[src/rtl/mini_calc_arbiter.sv]
// mini_calc_arbiter
// Shares a single MiniCalc datapath between two valid/ready requesters.
// Requesters are granted round-robin. The granted instruction and operands
// are registered onto the datapath inputs and held for CALC_LATENCY cycles.
// The datapath results are then captured and returned on the granted
// requester's response channel. Only one operation is in flight at a time.

module mini_calc_arbiter #(
    parameter int                         INPUT_BIT_WIDTH = 8,
    parameter int                         INSTR_BIT_WIDTH = 4,
    parameter logic [INSTR_BIT_WIDTH-1:0] CODE_INSTR_NOP  = 4'b1111,
    parameter int                         CALC_LATENCY    = 2
) (
    input  logic                       clk_i,
    input  logic                       rst_ni,

    // requester 0 command channel
    input  logic                       req0_valid_i,
    output logic                       req0_ready_o,
    input  logic [INSTR_BIT_WIDTH-1:0] req0_instr_i,
    input  logic [INPUT_BIT_WIDTH-1:0] req0_a_i,
    input  logic [INPUT_BIT_WIDTH-1:0] req0_b_i,

    // requester 1 command channel
    input  logic                       req1_valid_i,
    output logic                       req1_ready_o,
    input  logic [INSTR_BIT_WIDTH-1:0] req1_instr_i,
    input  logic [INPUT_BIT_WIDTH-1:0] req1_a_i,
    input  logic [INPUT_BIT_WIDTH-1:0] req1_b_i,

    // requester 0 response channel
    output logic                       rsp0_valid_o,
    input  logic                       rsp0_ready_i,
    output logic [INPUT_BIT_WIDTH-1:0] rsp0_a_o,
    output logic [INPUT_BIT_WIDTH-1:0] rsp0_b_o,

    // requester 1 response channel
    output logic                       rsp1_valid_o,
    input  logic                       rsp1_ready_i,
    output logic [INPUT_BIT_WIDTH-1:0] rsp1_a_o,
    output logic [INPUT_BIT_WIDTH-1:0] rsp1_b_o,

    // MiniCalc datapath connection
    output logic [INSTR_BIT_WIDTH-1:0] calc_instruction_o,
    output logic [INPUT_BIT_WIDTH-1:0] calc_input_a_o,
    output logic [INPUT_BIT_WIDTH-1:0] calc_input_b_o,
    input  logic [INPUT_BIT_WIDTH-1:0] calc_output_a_i,
    input  logic [INPUT_BIT_WIDTH-1:0] calc_output_b_i,

    output logic                       busy_o
);

    // Counter holds CALC_LATENCY-1 down to 0; never narrower than one bit.
    localparam int CNT_W = (CALC_LATENCY < 2) ? 1 : $clog2(CALC_LATENCY + 1);

    localparam logic [CNT_W-1:0]           CNT_LOAD  = CNT_W'(CALC_LATENCY - 1);
    localparam logic [CNT_W-1:0]           CNT_ONE   = CNT_W'(1);
    localparam logic [CNT_W-1:0]           CNT_ZERO  = {CNT_W{1'b0}};
    localparam logic [INPUT_BIT_WIDTH-1:0] DATA_ZERO = {INPUT_BIT_WIDTH{1'b0}};

    typedef enum logic [1:0] {
        ST_IDLE = 2'd0,
        ST_EXEC = 2'd1,
        ST_RESP = 2'd2
    } state_e;

    // state and datapath registers
    state_e                     state_q,      state_d;
    logic [CNT_W-1:0]           cnt_q,        cnt_d;
    logic                       owner_q,      owner_d;
    logic                       last_grant_q, last_grant_d;
    logic [INSTR_BIT_WIDTH-1:0] calc_instr_q, calc_instr_d;
    logic [INPUT_BIT_WIDTH-1:0] calc_a_q,     calc_a_d;
    logic [INPUT_BIT_WIDTH-1:0] calc_b_q,     calc_b_d;
    logic                       rsp0_valid_q, rsp0_valid_d;
    logic [INPUT_BIT_WIDTH-1:0] rsp0_a_q,     rsp0_a_d;
    logic [INPUT_BIT_WIDTH-1:0] rsp0_b_q,     rsp0_b_d;
    logic                       rsp1_valid_q, rsp1_valid_d;
    logic [INPUT_BIT_WIDTH-1:0] rsp1_a_q,     rsp1_a_d;
    logic [INPUT_BIT_WIDTH-1:0] rsp1_b_q,     rsp1_b_d;
    logic                       busy_q,       busy_d;

    // combinational arbitration signals
    logic                       idle_s;
    logic                       grant_any_s;
    logic                       grant_sel_s;
    logic                       req0_ready_s;
    logic                       req1_ready_s;
    logic [INSTR_BIT_WIDTH-1:0] sel_instr_s;
    logic [INPUT_BIT_WIDTH-1:0] sel_a_s;
    logic [INPUT_BIT_WIDTH-1:0] sel_b_s;

    assign idle_s      = (state_q == ST_IDLE);
    assign grant_any_s = req0_valid_i | req1_valid_i;

    // Round-robin pick: a lone valid wins, contention goes to the requester not granted last.
    always_comb begin
        grant_sel_s = 1'b0;
        if (req0_valid_i && req1_valid_i) begin
            grant_sel_s = ~last_grant_q;
        end else if (req1_valid_i) begin
            grant_sel_s = 1'b1;
        end else begin
            grant_sel_s = 1'b0;
        end
    end

    // Ready is offered only while idle and only to the requester picked above.
    always_comb begin
        req0_ready_s = 1'b0;
        req1_ready_s = 1'b0;
        if (idle_s && grant_any_s) begin
            if (grant_sel_s) begin
                req1_ready_s = 1'b1;
            end else begin
                req0_ready_s = 1'b1;
            end
        end else begin
            req0_ready_s = 1'b0;
            req1_ready_s = 1'b0;
        end
    end

    // Steer the granted requester's instruction and operands toward the datapath registers.
    always_comb begin
        sel_instr_s = req0_instr_i;
        sel_a_s     = req0_a_i;
        sel_b_s     = req0_b_i;
        if (grant_sel_s) begin
            sel_instr_s = req1_instr_i;
            sel_a_s     = req1_a_i;
            sel_b_s     = req1_b_i;
        end else begin
            sel_instr_s = req0_instr_i;
            sel_a_s     = req0_a_i;
            sel_b_s     = req0_b_i;
        end
    end

    // Next-state logic: accept in IDLE, hold inputs in EXEC, hand back the result in RESP.
    always_comb begin
        state_d      = state_q;
        cnt_d        = cnt_q;
        owner_d      = owner_q;
        last_grant_d = last_grant_q;
        calc_instr_d = calc_instr_q;
        calc_a_d     = calc_a_q;
        calc_b_d     = calc_b_q;
        rsp0_valid_d = rsp0_valid_q;
        rsp0_a_d     = rsp0_a_q;
        rsp0_b_d     = rsp0_b_q;
        rsp1_valid_d = rsp1_valid_q;
        rsp1_a_d     = rsp1_a_q;
        rsp1_b_d     = rsp1_b_q;

        case (state_q)
            ST_IDLE: begin
                if (grant_any_s) begin
                    calc_instr_d = sel_instr_s;
                    calc_a_d     = sel_a_s;
                    calc_b_d     = sel_b_s;
                    owner_d      = grant_sel_s;
                    last_grant_d = grant_sel_s;
                    cnt_d        = CNT_LOAD;
                    state_d      = ST_EXEC;
                end else begin
                    calc_instr_d = CODE_INSTR_NOP;
                    calc_a_d     = DATA_ZERO;
                    calc_b_d     = DATA_ZERO;
                end
            end

            ST_EXEC: begin
                if (cnt_q != CNT_ZERO) begin
                    cnt_d = cnt_q - CNT_ONE;
                end else begin
                    // Datapath inputs have settled; sample results for the owner.
                    if (owner_q) begin
                        rsp1_valid_d = 1'b1;
                        rsp1_a_d     = calc_output_a_i;
                        rsp1_b_d     = calc_output_b_i;
                    end else begin
                        rsp0_valid_d = 1'b1;
                        rsp0_a_d     = calc_output_a_i;
                        rsp0_b_d     = calc_output_b_i;
                    end
                    calc_instr_d = CODE_INSTR_NOP;
                    calc_a_d     = DATA_ZERO;
                    calc_b_d     = DATA_ZERO;
                    state_d      = ST_RESP;
                end
            end

            ST_RESP: begin
                if (owner_q) begin
                    if (rsp1_ready_i) begin
                        rsp1_valid_d = 1'b0;
                        state_d      = ST_IDLE;
                    end else begin
                        rsp1_valid_d = 1'b1;
                    end
                end else begin
                    if (rsp0_ready_i) begin
                        rsp0_valid_d = 1'b0;
                        state_d      = ST_IDLE;
                    end else begin
                        rsp0_valid_d = 1'b1;
                    end
                end
            end

            default: begin
                // Unreachable encoding: drop any response and park safely.
                state_d      = ST_IDLE;
                calc_instr_d = CODE_INSTR_NOP;
                calc_a_d     = DATA_ZERO;
                calc_b_d     = DATA_ZERO;
                rsp0_valid_d = 1'b0;
                rsp1_valid_d = 1'b0;
                cnt_d        = CNT_ZERO;
            end
        endcase

        busy_d = (state_d != ST_IDLE);
    end

    // State and datapath registers; reset abandons any operation in flight.
    always_ff @(posedge clk_i or negedge rst_ni) begin
        if (!rst_ni) begin
            state_q      <= ST_IDLE;
            cnt_q        <= CNT_ZERO;
            owner_q      <= 1'b0;
            last_grant_q <= 1'b1;
            calc_instr_q <= CODE_INSTR_NOP;
            calc_a_q     <= DATA_ZERO;
            calc_b_q     <= DATA_ZERO;
            rsp0_valid_q <= 1'b0;
            rsp0_a_q     <= DATA_ZERO;
            rsp0_b_q     <= DATA_ZERO;
            rsp1_valid_q <= 1'b0;
            rsp1_a_q     <= DATA_ZERO;
            rsp1_b_q     <= DATA_ZERO;
            busy_q       <= 1'b0;
        end else begin
            state_q      <= state_d;
            cnt_q        <= cnt_d;
            owner_q      <= owner_d;
            last_grant_q <= last_grant_d;
            calc_instr_q <= calc_instr_d;
            calc_a_q     <= calc_a_d;
            calc_b_q     <= calc_b_d;
            rsp0_valid_q <= rsp0_valid_d;
            rsp0_a_q     <= rsp0_a_d;
            rsp0_b_q     <= rsp0_b_d;
            rsp1_valid_q <= rsp1_valid_d;
            rsp1_a_q     <= rsp1_a_d;
            rsp1_b_q     <= rsp1_b_d;
            busy_q       <= busy_d;
        end
    end

    assign req0_ready_o       = req0_ready_s;
    assign req1_ready_o       = req1_ready_s;
    assign rsp0_valid_o       = rsp0_valid_q;
    assign rsp0_a_o           = rsp0_a_q;
    assign rsp0_b_o           = rsp0_b_q;
    assign rsp1_valid_o       = rsp1_valid_q;
    assign rsp1_a_o           = rsp1_a_q;
    assign rsp1_b_o           = rsp1_b_q;
    assign calc_instruction_o = calc_instr_q;
    assign calc_input_a_o     = calc_a_q;
    assign calc_input_b_o     = calc_b_q;
    assign busy_o             = busy_q;

endmodule
[config.mk]
export PLATFORM = ihp-sg13g2
export DESIGN_NAME = mini_calc_arbiter
export DESIGN_NICKNAME = d
export VERILOG_FILES = /design/src/rtl/mini_calc_arbiter.sv
export SDC_FILE = /design/constraint.sdc
export NUM_CORES = 1
export LEC_CHECK = 0
export ABC_AREA = 0
export BUFFER_PORTS_ARGS = -buffer_cell sg13g2_buf_2
export CORE_MARGIN = 22
export CORE_UTILIZATION = 45
export CTS_CLUSTER_DIAMETER = 50
export DETAILED_ROUTE_END_ITERATION = 16
export PLACE_DENSITY_LB_ADDON = 0.08
export SETUP_SLACK_MARGIN = 0.4
export SLEW_MARGIN = 20
export SYNTH_ARGS = -nofsm -noshare
export SYNTH_HDL_FRONTEND = slang
export SYNTH_SLANG_ARGS = --single-unit
[constraint.sdc]
create_clock -name clk_i -period 3.5 [get_ports clk_i]
set_clock_uncertainty 0.15 [all_clocks]
set_input_delay 0 -clock clk_i [delete_from_list [all_inputs] [get_ports clk_i]]
set_output_delay 0 -clock clk_i [all_outputs]
set_load 0.05 [all_outputs]
---- Word-level counts from Yosys, hierarchy flattened ----
Cells that the tools add are included.
Widths: inputs -> output; s select.
operators by class
  reductions and logical operators ........ 12
  multiplexer cells ....................... 36
  equality and inequality tests ........... 9
  $add $sub $neg .......................... 1
  bitwise operators ....................... 6
operators with widths
  cell                 count
  $pmux 8 s3           2
  $mux 8               5
  $mux 1               14
  $mux 2               7
  $mux 4               3
  $ne 2x2->1 const B   6
  $pmux 2 s3           2
  $pmux 4 s3           1
  $reduce_and 3->1     3
  $reduce_and 4->1     2
  $pmux 1 s3           2
  $not 1->1            5
  $reduce_and 2->1     2
  $reduce_bool 2->1    2
  $eq 2x1->1 const B   1
  $eq 2x2->1 const B   1
  $logic_and 1x1->1    2
  $logic_not 2->1      1
  $ne 2x1->1 const B   1
  $sub 2x1->2 const B  1
  $or 1x1->1           1
storage, ports and cells
  bits of input ports ..................... 62
  output and inout port bits .............. 57
  word-level logic and storage cells ...... 78
  register bits ........................... 61

---- Logic depth before layout (Yosys ltp) ----
Gate-level depths: netlist of the first run.
  depth in word-level cells ............... 5
  gate-level depth with buffers ........... 6
  depth with buffers taken out ............ 4

---- Least setup slack after synthesis of the first run ----
OpenSTA, ideal clock, no wires.
  kind .................................... register to register
  from .................................... register state_q[0]
  to ...................................... register calc_a_q[3] (netlist: calc_input_a_o[3])
  arrival time ............................ 0.964 ns
  path slack .............................. 2.267 ns
  period minus slack after synthesis ...... 1.233 ns
  data required time ...................... 3.231 ns
  path buffers ............................ 2
  setup time .............................. 0.119 ns
  cell stages (with the launch flop) ...... 7
  cells stage by stage .................... dfrbpq_1 > nor2_1 > and3_1 > buf_1 > buf_1 > a22oi_1 > nand2_1
on the way
  cells in the longest elaborated chain, start to end .. 3
  elaborated cells on any way between the ends .. 7
  classes of those cells .................. eq/ne (3); mux (1); bitwise (1); reduce/logical (2)
RTL lines
  item                                               RTL line  source
  start: declaration                                 68        state_e state_q, state_d;
  start signal: assignment                           245       state_q <= state_d;
  $eq 2x1->1 or $eq 2x2->1 (tied branches)           156       case (state_q)
  $ne 2x2->1 (no line) or $not 1->1 (tied branches)  -
  $reduce_and 2->1 (no line)                         -
  end signal: assignment                             250       calc_a_q <= calc_a_d;
  end: declaration                                   73        logic [INPUT_BIT_WIDTH-1:0] calc_a_q, calc_a_d;
Parallel ways exist; a longest one is shown, timed or not.
A chain may end at the register's enable or synchronous reset.

---- Worst setup path after layout of the first run ----
  from .................................... register state_q[0]
  to ...................................... register calc_a_q[0] (netlist: calc_input_a_o[0])
The elaborated chain is that of the path after synthesis.

==> results of run 1 <==
## area by class of cell
class | count | area, um^2 | share of cell area
clock buffers | 17 | 392 | 0.0540
clock inverters | 3 | 16.3 | 0.00225
inverters | 12 | 65.3 | 0.00900
multi-input cells | 134 | 1500 | 0.206
flip-flops and latches | 61 | 2990 | 0.412
repair buffers | 205 | 2300 | 0.317
## path summary, 6_finish.rpt
check	endpoint	slack, ps
max	calc_input_a_o[0]$_DFFE_PN0P_	1640
min	rsp0_a_o[6]$_DFFE_PN0P_	80
max reg2reg	calc_input_a_o[0]$_DFFE_PN0P_	1640
min reg2reg	calc_input_a_o[2]$_DFFE_PN0P_	140
max in group asynchronous	rsp0_b_o[6]$_DFFE_PN0P_	2160
min in group asynchronous	rsp0_a_o[7]$_DFFE_PN0P_	130
## routing by layer
metal	GRT usage	up-vias
Metal1	-	1217
Metal2	0.196	1087
Metal3	0.121	42
Metal4	0.00239	0
Metal5	0	-
## cells in the mapped netlist, types with 2 or more instances
library cell,instances
buf_1,5
nor3_2,2
nor3_1,2
nand2b_1,11
mux2_1,26
a21oi_1,6
buf_2,5
nand3_1,5
nand2_1,38
a22oi_1,16
nor2_1,9
o21ai_1,3
mux2_2,6
dfrbpq_1,61
a221oi_1,2
inv_1,12
## sequential cells by signal (all words and copies together) (netlist names), 4 cells and up
signal / flops
rsp0_b_o: 8
rsp1_b_o: 8
calc_input_b_o: 8
calc_input_a_o: 8
calc_instruction_o: 4
rsp1_a_o: 8
rsp0_a_o: 8
## through the flow
step	std cells	hold slack (ps)	total power, mW	utilization	instance area (um^2)
finish	432	84.0	3.46	0.729	7260
global route	432	68.0	3.60	0.729	7260
CTS	432	68.0	3.47	0.729	7260
detailed placement	346	39.8	2.80	0.580	5780
global placement	346	37.8	2.79	0.580	5780
floorplan	218	-53.0	2.41	-	4660
## worst register-to-register path: stages, from the launching register on
cell and delay, ps:
dfrbpq_1 230, nor2_1 110, and3_1 190, buf_1 140
buf_1 170, buf_1 200, a22oi_1 110, dlygate4sd3_1 410
nand2_1 50
## power groups by stage
stage                     logic, mW  clock network (mW)  registers [mW]
after global placement         1.25                   0            1.54
after floorplan               0.428                   0            1.99
after detailed placement       1.26                   0            1.54
after global routing           1.46               0.578            1.56
final                          1.39               0.539            1.54
after CTS                      1.39               0.549            1.54
## cell families after synthesis
logic type	after synthesis
mux	32
simple gates	74
flops	61
buf+inv	23
compound gates	28
## timing repair
action	4_1_cts	5_1_grt
endpoints found under the hold margin	76	0
hold buffers	66	0
setup buffers	0	0
resized for setup	0	0
==> reports/summary.txt, run 1 <==
Xor/xnor share of the synthesized area = 0
DR pass1 iterations = 4
Comb power frac = 0.400
FMAX = 0.536 GHz
Pint = 2.30 mW
# diodes = 0
Post-synthesis mux area share = 0.127
Setup ws final = 1640 ps
WP data arrival = 1920 ps
Clock power share = 0.156
Synth area leader = dfrbpq_1
Max cap viols = 0
Final Max Tran Viols = 0
Placement Setup Slack = 2040 ps
Critical path class = reg -> reg
Pwr/cell area = 476 nW/um^2
Path depth of the worst reg2reg path = 8
Switching Fraction = 0.336
Row cnt = 26
Critical Path RT = 3560 ps
DR DRC count = 0
Period utilisation layout = 0.533
Mean routed wirelength per cell = 27.3 um
Maximum clock path buffer count = 2
Register share of total power = 0.444
Top cells by area, synth = dfrbpq_1 (64%), mux2_1 (10%), nand2_1 (5.9%)
Initial DRC Count = 155
Stages on the worst setup path = 8
Slew at the pin closest to its max-slew limit = 294 ps
Max layer used = Metal4
Critical path origin = state_q[0]$_DFF_PN0_
Synthesis-to-finish area growth = 55.9%
TritonCTS clock tree = done
# port buffers = 118
Final setup violation count = 0
Die area = 21200 um^2
WHS Path Cells = 3
Buf/Inv on CP = 4
Status = finished with violations
Synth Area per Inst = 21.4 um^2
CTS H-Tree Depth = 4
Global route overflow = 0
Cell Area, Synth = 4660 um^2
Syn Inst Count = 218
Critical-path cell list = nor2_1, and3_1, buf_1, buf_1, buf_1, a22oi_1, dlygate4sd3_1, nand2_1
Metal2 WL = 6.59 mm
Register bit total from synthesis = 61
Minimum clock period = 1860 ps
Reg2reg start = state_q[0]$_DFF_PN0_
Largest net degree at the start of global routing = 17
Net Count, Synth = 280
CP endpoint kind = register
Cell family with most CP delay = buffers and inverters
Pins over their fanout limit = 1
Routability Congestion = 0.609
Most frequent CP cell = buf_1
Number of global-route vias before repair = 2547
WL Metal3 = 4.93 mm
Pleak = 240 nW
Yosys top cell area share = 0.642
Compound-Gate Fraction of Synth Area = 0.0638
Max stage delay on crit path = 410 ps
Psw = 1.16 mW
Post-synthesis simple-gate area fraction = 0.131
Netlist cell types = 25
Worst-path clk slew = 30 ps
Fin nets = 493
Worst-Skew Late Latency = 330 ps
GR Util All Layers = 0.0775
Failing checks = max-fanout violations
Max IR drop VDD = 3.86 mV
Yosys warns = 1
Well Taps = 0
Min-Delay Path Class = in -> reg
Die Wd = 146 um
Worst setup SP type = register
ANT nets after route = 0
Slowest-stage cell, CP = dlygate4sd3_1
Predominant post-synthesis flop cell = dfrbpq_1
Relative slew slack = 0.883
Max FO, Critical Path = 8
RSZ-0062 raised after global routing = false
Clock Sinks = 61
Post-Route WL = 11.8 mm
First-pass GRT wire length = 17.7 mm
Hold Fails Final Rpt = 0
Vias = 2346
Ports = 119
Filler cell count = 412
Initial core utilization = 0.468
Metal4 Wirelength = 256 um
Fraction of layout cells with a size suffix above 1 = 0.336
Via/cell ratio = 5.43
Most frequent cells in the layout = buf_2 (118), dlygate4sd3_1 (66), dfrbpq_1 (61)
Die Span Y = 146 um
Clk root buf = buf_4
Most common cell after layout, fill and taps aside = buf_2
Sequential area share after synthesis = 0.642
Initial antenna violation count = 0
TritonCTS buffer count = 17
HPWL Detailed = 8.62 mm
Largest family of logic cells by synthesized area = simple AND/OR/NAND/NOR gates
Critical hold path startpoint = calc_output_a_i[6]
Setup TNS = 0 ps
Core Box Area = 9950 um^2
Note: power is estimated with default switching activity, not from simulation.
==> run 2: changes to the inputs <==
Settings changed: CORE_UTILIZATION 45 to 44.
Clock period 3.5 ns to 1.6 ns, I/O delays scaled along.
==> reports/summary.txt, run 2 (synthesized netlist as in run 1, its figures left out) <==
Status = finished with violations
Failing checks = max-fanout violations
Initial antenna violation count = 0 (unchanged)
Period utilisation layout = 0.734
Maximum clock path buffer count = 2 (unchanged)
# diodes = 0 (unchanged)
Well Taps = 0 (unchanged)
Final Max Tran Viols = 0 (unchanged)
Hold Fails Final Rpt = 0 (unchanged)
Critical path origin = state_q[0]$_DFF_PN0_
Setup ws final = 426 ps (-1210 ps)
Placed Cells = 354 (+2.3%)
Clk root buf = buf_4
Die Span Y = 147 um (+0.79%)
Most common cell after layout, fill and taps aside = buf_2
Pleak = 261 nW (+8.8%)
# port buffers = 118 (unchanged)
TritonCTS buffer count = 17 (unchanged)
Core Box Area = 10500 um^2 (+5.3%)
Final setup violation count = 0 (unchanged)
DR pass1 iterations = 4 (unchanged)
Setup TNS = 0 ps (unchanged)
Slew at the pin closest to its max-slew limit = 230 ps (-64.1 ps)
Design area = 7570 um^2 (+4.3%)
Fraction of layout cells with a size suffix above 1 = 0.357 (+0.0209)
TritonCTS clock tree = done
Clock Sinks = 61 (unchanged)
Most frequent cells in the layout = buf_2 (125), dlygate4sd3_1 (61), dfrbpq_1 (58)
Fin nets = 521 (+5.7%)
Vias = 2510 (+7.0%)
Reg2reg start = state_q[0]$_DFF_PN0_
Ports = 119 (unchanged)
Pwr/cell area = 1010 nW/um^2 (+110%)
Worst-Skew Late Latency = 330 ps (about the same)
CP endpoint kind = output port
Global route overflow = 0 (unchanged)
WP data arrival = 1020 ps (-900 ps)
GR Util All Layers = 0.0804 (+0.00294)
Via/cell ratio = 5.46 (+0.48%)
Non-filler cells, final = 460 (+6.5%)
Pins over their fanout limit = 1 (unchanged)
Worst setup SP type = register
Largest net degree at the start of global routing = 17 (unchanged)
Worst-path clk slew = 30 ps (about the same)
FMAX = 0.852 GHz
Area of the multi-input gates = 1500 um^2 (unchanged)
Initial DRC Count = 188 (+21%)
Max FO, Critical Path = 8 (unchanged)
CTS H-Tree Depth = 4 (unchanged)
Minimum clock period = 1170 ps
Placement Setup Slack = 256 ps (-1780 ps)
Number of global-route vias before repair = 2533 (-0.55%)
Critical Path RT = 1450 ps (-2110 ps)
DR DRC count = 0 (unchanged)
Min-Delay Path Class = in -> reg
First-pass GRT wire length = 18.5 mm (+4.8%)
Filler cell count = 432 (+4.9%)
Max IR drop VDD = 11.8 mV (+210%)
RSZ-0062 raised after global routing = true
Die area = 21600 um^2 (+1.6%)
Row cnt = 27 (+3.8%)
Relative slew slack = 0.908 (+0.0255)
Critical path class = reg -> out
Placement Cell Area = 5890 um^2 (+1.9%)
HPWL Detailed = 8.63 mm (+0.14%)
Routability Congestion = 0.603 (-1.0%)
Initial core utilization = 0.444 (-0.0236)
Die Wd = 147 um (+0.79%)
Max cap viols = 0 (unchanged)
Mean routed wirelength per cell = 27.1 um (-0.67%)
Synthesis-to-finish area growth = 62.6%
Critical hold path startpoint = calc_output_a_i[1]
ANT nets after route = 0 (unchanged)
Reg area = 2990 um^2 (+0.18%)
Post-Route WL = 12.5 mm (+5.8%)
==> run 2: cell types whose count changed in the layout (fill, tap and decap cells not counted), moves of 2 or more <==
cell and delta:
buf_1 +18, buf_2 +7, buf_8 +5, dlygate4sd3_1 -5, dfrbpq_1 -3, dfrbpq_2 +3
buf_4 +2
==> run 2: area by class of cell <==
cell class | count | area share
flip-flops and latches | 61 | 0.395
clock buffers | 17 | 0.0518
inverters | 12 | 0.00863
multi-input cells | 134 | 0.198
repair buffers | 233 | 0.344
clock inverters | 3 | 0.00216
==> run 2: path summary, 6_finish.rpt <==
check / end / slack [ps] / cells after the start
min in group asynchronous: cnt_q[0]$_DFFE_PN0P_ / 110 / 2
min: rsp0_a_o[1]$_DFFE_PN0P_ / 80 / 3
max reg2reg: calc_input_a_o[0]$_DFFE_PN0P_ / 430 / 6
max in group asynchronous: calc_instruction_o[0]$_DFFE_PN1P_ / 710 / 4
min reg2reg: calc_input_a_o[0]$_DFFE_PN0P_ / 130 / 2
max: req1_ready_o / 430 / 4
==> run 2: per-stage QoR <==
stage	power (mW)	util	hold slack (ps)
3_3_place_gp	6.18	0.561	41.9
4_1_cts	7.57	0.704	69.7
6_report	7.65	0.722	82.8
3_5_place_dp	6.22	0.561	42.4
5_1_grt	7.99	0.722	68.8
2_1_floorplan	5.28	-	-53.0
==> run 2: per-layer routing <==
layer	vias up	share of wire	global-route usage	routed length [um]
Metal5	-	0	0	0
Metal4	0	0.056	0.00347	696
Metal3	85	0.36	0.102	4480
Metal2	1147	0.58	0.234	7280
Metal1	1278	-	-	-
==> run 2: repair_timing <==
| action | 4_1_cts | 5_1_grt |
|---|---|---|
| gates resized for setup | 4 | 14 |
| setup endpoints to repair | 45 | 39 |
| endpoints found under the hold margin | 75 | 0 |
| setup buffers | 8 | 17 |
| pin swaps | 4 | 5 |
| hold buffers | 61 | 0 |
==> run 2: critical path, stage by stage, from the launching register on <==
cell and delay, ps:
dfrbpq_2 210, or2_1 140, nor3_2 150, buf_8 120, buf_16 80
==> run 2: power by group <==
| group | switching, mW | internal, mW | total [mW] |
|---|---|---|---|
| logic | 1.91 | 1.21 | 3.12 |
| registers | 0.254 | 3.10 | 3.35 |
| clock network | 0.417 | 0.757 | 1.17 |
| total | 2.58 | 5.07 | 7.65 |
==> run 3: changes to the inputs <==
Settings changed: CORE_UTILIZATION 44 to 45.
Clock period 1.6 ns to 1.2 ns, I/O delays scaled along.
==> reports/summary.txt, run 3 (synthesized netlist as in run 1, its figures left out) <==
Most frequent cells in the layout = buf_8 (93), buf_2 (77), buf_1 (76)
Row cnt = 26 (-3.7%)
Reg2reg start = state_q[1]$_DFF_PN0_
Path depth of the worst reg2reg path = 7 (+1)
Placement Cell Area = 6020 um^2 (+2.2%)
Metal2 WL = 11.3 mm (+55%)
Number of global-route vias before repair = 2878 (+14%)
TritonCTS clock tree = done
Fraction of layout cells with a size suffix above 1 = 0.537 (+0.181)
R2r endpoint = rsp1_a_o[6]$_DFFE_PN0P_
# diodes = 0 (unchanged)
Max IR drop VDD = 25.4 mV (+120%)
Max stage delay on crit path = 200 ps (about the same)
WP data arrival = 1340 ps (+320 ps)
Pins over their fanout limit = 1 (unchanged)
# port buffers = 118 (unchanged)
Design area = 9520 um^2 (+26%)
Buf/Inv on CP = 5 (+3)
TritonCTS buffer count = 17 (unchanged)
Period utilisation layout = 1.07
Initial DRC Count = 596 (+220%)
DR DRC count = 0 (unchanged)
Most common cell after layout, fill and taps aside = buf_8
Ports = 119 (unchanged)
Tot Pwr = 13.7 mW (+80%)
Initial antenna violation count = 0 (unchanged)
Metal4 Wirelength = 2.80 mm (+300%)
Global route overflow = 0 (unchanged)
Critical Path RT = 1260 ps (-190 ps)
RSZ-0062 raised after global routing = true
Stages on the worst setup path = 7 (+3)
Post-Route WL = 20.8 mm (+67%)
Mean routed wirelength per cell = 39.7 um (+47%)
Via/cell ratio = 6.38 (+17%)
Most frequent CP cell = buf_8
WHS Path Cells = 7 (+4)
Minimum clock period = 1280 ps
Final Max Tran Viols = 0 (unchanged)
Largest net degree at the start of global routing = 17 (unchanged)
Placement Setup Slack = -119 ps (-375 ps)
CP endpoint kind = register
Hold Fails Final Rpt = 0 (unchanged)
Final setup violation count = 34 (+34)
Relative slew slack = 0.910 (+0.00165)
First-pass GRT wire length = 23.0 mm (+24%)
Slowest-stage cell, CP = dfrbpq_2
Pleak = 184 nW (-29%)
FF-to-FF setup slack = -80 ps (-510 ps)
Status = finished with violations
Non-filler cells, final = 525 (+14%)
Synthesis-to-finish area growth = 104%
FMAX = 0.782 GHz
Critical-path cell list = buf_2, buf_8, inv_2, nand4_1, buf_8, buf_16, mux2_1
Initial core utilization = 0.468 (+0.0236)
Die Span Y = 146 um (-0.78%)
Worst setup SP type = register
Max cap viols = 0 (unchanged)
Clock Sinks = 61 (unchanged)
WL Metal3 = 6.74 mm (+50%)
Core Box Area = 9950 um^2 (-5.1%)
CTS H-Tree Depth = 4 (unchanged)
Critical hold path startpoint = req1_valid_i
Fin nets = 574 (+10%)
Placed Cells = 362 (+2.3%)
Vias = 3352 (+34%)
GR Util All Layers = 0.102 (+0.0212)
Critical path class = reg -> reg
HPWL Detailed = 8.90 mm (+3.1%)
Die Wd = 146 um (-0.78%)
DR pass1 iterations = 5 (+1)
Max FO, Critical Path = 8 (unchanged)
Die area = 21200 um^2 (-1.6%)
Failing checks = max-fanout violations, negative setup slack
Routability Congestion = 0.579 (-3.9%)
Pwr/cell area = 1440 nW/um^2 (+43%)
ANT nets after route = 0 (unchanged)
Maximum clock path buffer count = 2 (unchanged)
Slew at the pin closest to its max-slew limit = 226 ps (-4.13 ps)
Well Taps = 0 (unchanged)
Clk root buf = buf_4
Setup ws final = -79.0 ps (-505 ps)
Cell family with most CP delay = buffers and inverters
Hold Path Sink = owner_q$_DFFE_PN0P_
Worst-path clk slew = 30 ps (about the same)
Worst-Skew Late Latency = 340 ps (about the same)
Min-Delay Path Class = in -> reg
[run 3: changes by cell type in the layout (fill, tap and decap cells not counted), moves of 6 or more]
cell | previous run | this run
buf_8 | 21 | 93
dfrbpq_1 | 58 | 4
dfrbpq_2 | 3 | 57
buf_2 | 125 | 77
buf_1 | 39 | 76
nand2_1 | 38 | 18
nand2_2 | 1 | 21
inv_1 | 15 | 9
[run 3: how the worst max path moves through the flow]
stage,startpoint,to,slack (ps)
2_1_floorplan,cnt_q[0]$_DFFE_PN0P_,rsp0_a_o[0]$_DFFE_PN0P_,40
3_3_place_gp,state_q[1]$_DFF_PN0_,calc_input_a_o[1]$_DFFE_PN0P_,10
3_5_place_dp,state_q[1]$_DFF_PN0_,calc_input_b_o[0]$_DFFE_PN0P_,-120
4_1_cts,state_q[1]$_DFF_PN0_,req1_ready_o,10
5_1_grt,state_q[1]$_DFF_PN0_,rsp1_a_o[6]$_DFFE_PN0P_,-110
6_report,state_q[1]$_DFF_PN0_,rsp1_a_o[6]$_DFFE_PN0P_,-80
[run 3: cell type report]
cell class | count | area, um^2
clock buffers | 29 | 479
fillers | 140 | 434
flip-flops and latches | 61 | 3090
repair buffers | 286 | 4230
multi-input cells | 134 | 1620
clock inverters | 3 | 16.3
inverters | 12 | 79.8
[run 3: repair_timing]
action                                  4_1_cts  5_1_grt
endpoints found under the hold margin        75       14
pin swaps                                     8       12
resized for setup                           169       88
setup buffers                                26       44
endpoints found under the setup margin      117      161
hold buffers                                 61        1
[run 3: routing by layer]
layer | part of all wire | up-vias | GRT usage
Metal1 | - | 1391 | -
Metal2 | 0.54 | 1655 | 0.291
Metal3 | 0.32 | 306 | 0.126
Metal4 | 0.13 | 0 | 0.0126
Metal5 | 0 | - | 0
[run 3: per-stage QoR]
| step | TNS (ps) | util | hold slack (ps) |
|---|---|---|---|
| floorplan | 0 | - | -53.0 |
| global placement | 0 | 0.604 | 41.7 |
| detailed placement | -778 | 0.604 | 47.1 |
| CTS | 0 | 0.885 | 19.6 |
| global route | -1940 | 0.956 | 65.0 |
| finish | -1230 | 0.956 | 77.6 |
[run 3: worst register-to-register path, stage delays in order (launching register included)]
cell	delay [ps]
dfrbpq_2	200
buf_2	100
buf_8	90
inv_2	50
nand4_1	190
buf_8	150
buf_16	90
mux2_1	140
[run 3: report_power, final]
group / internal (mW) / total [mW] / switching, mW
registers: 4.30 / 4.90 / 0.603
clock network: 1.12 / 1.82 / 0.698
logic: 3.62 / 7.00 / 3.37
total: 9.05 / 13.7 / 4.68
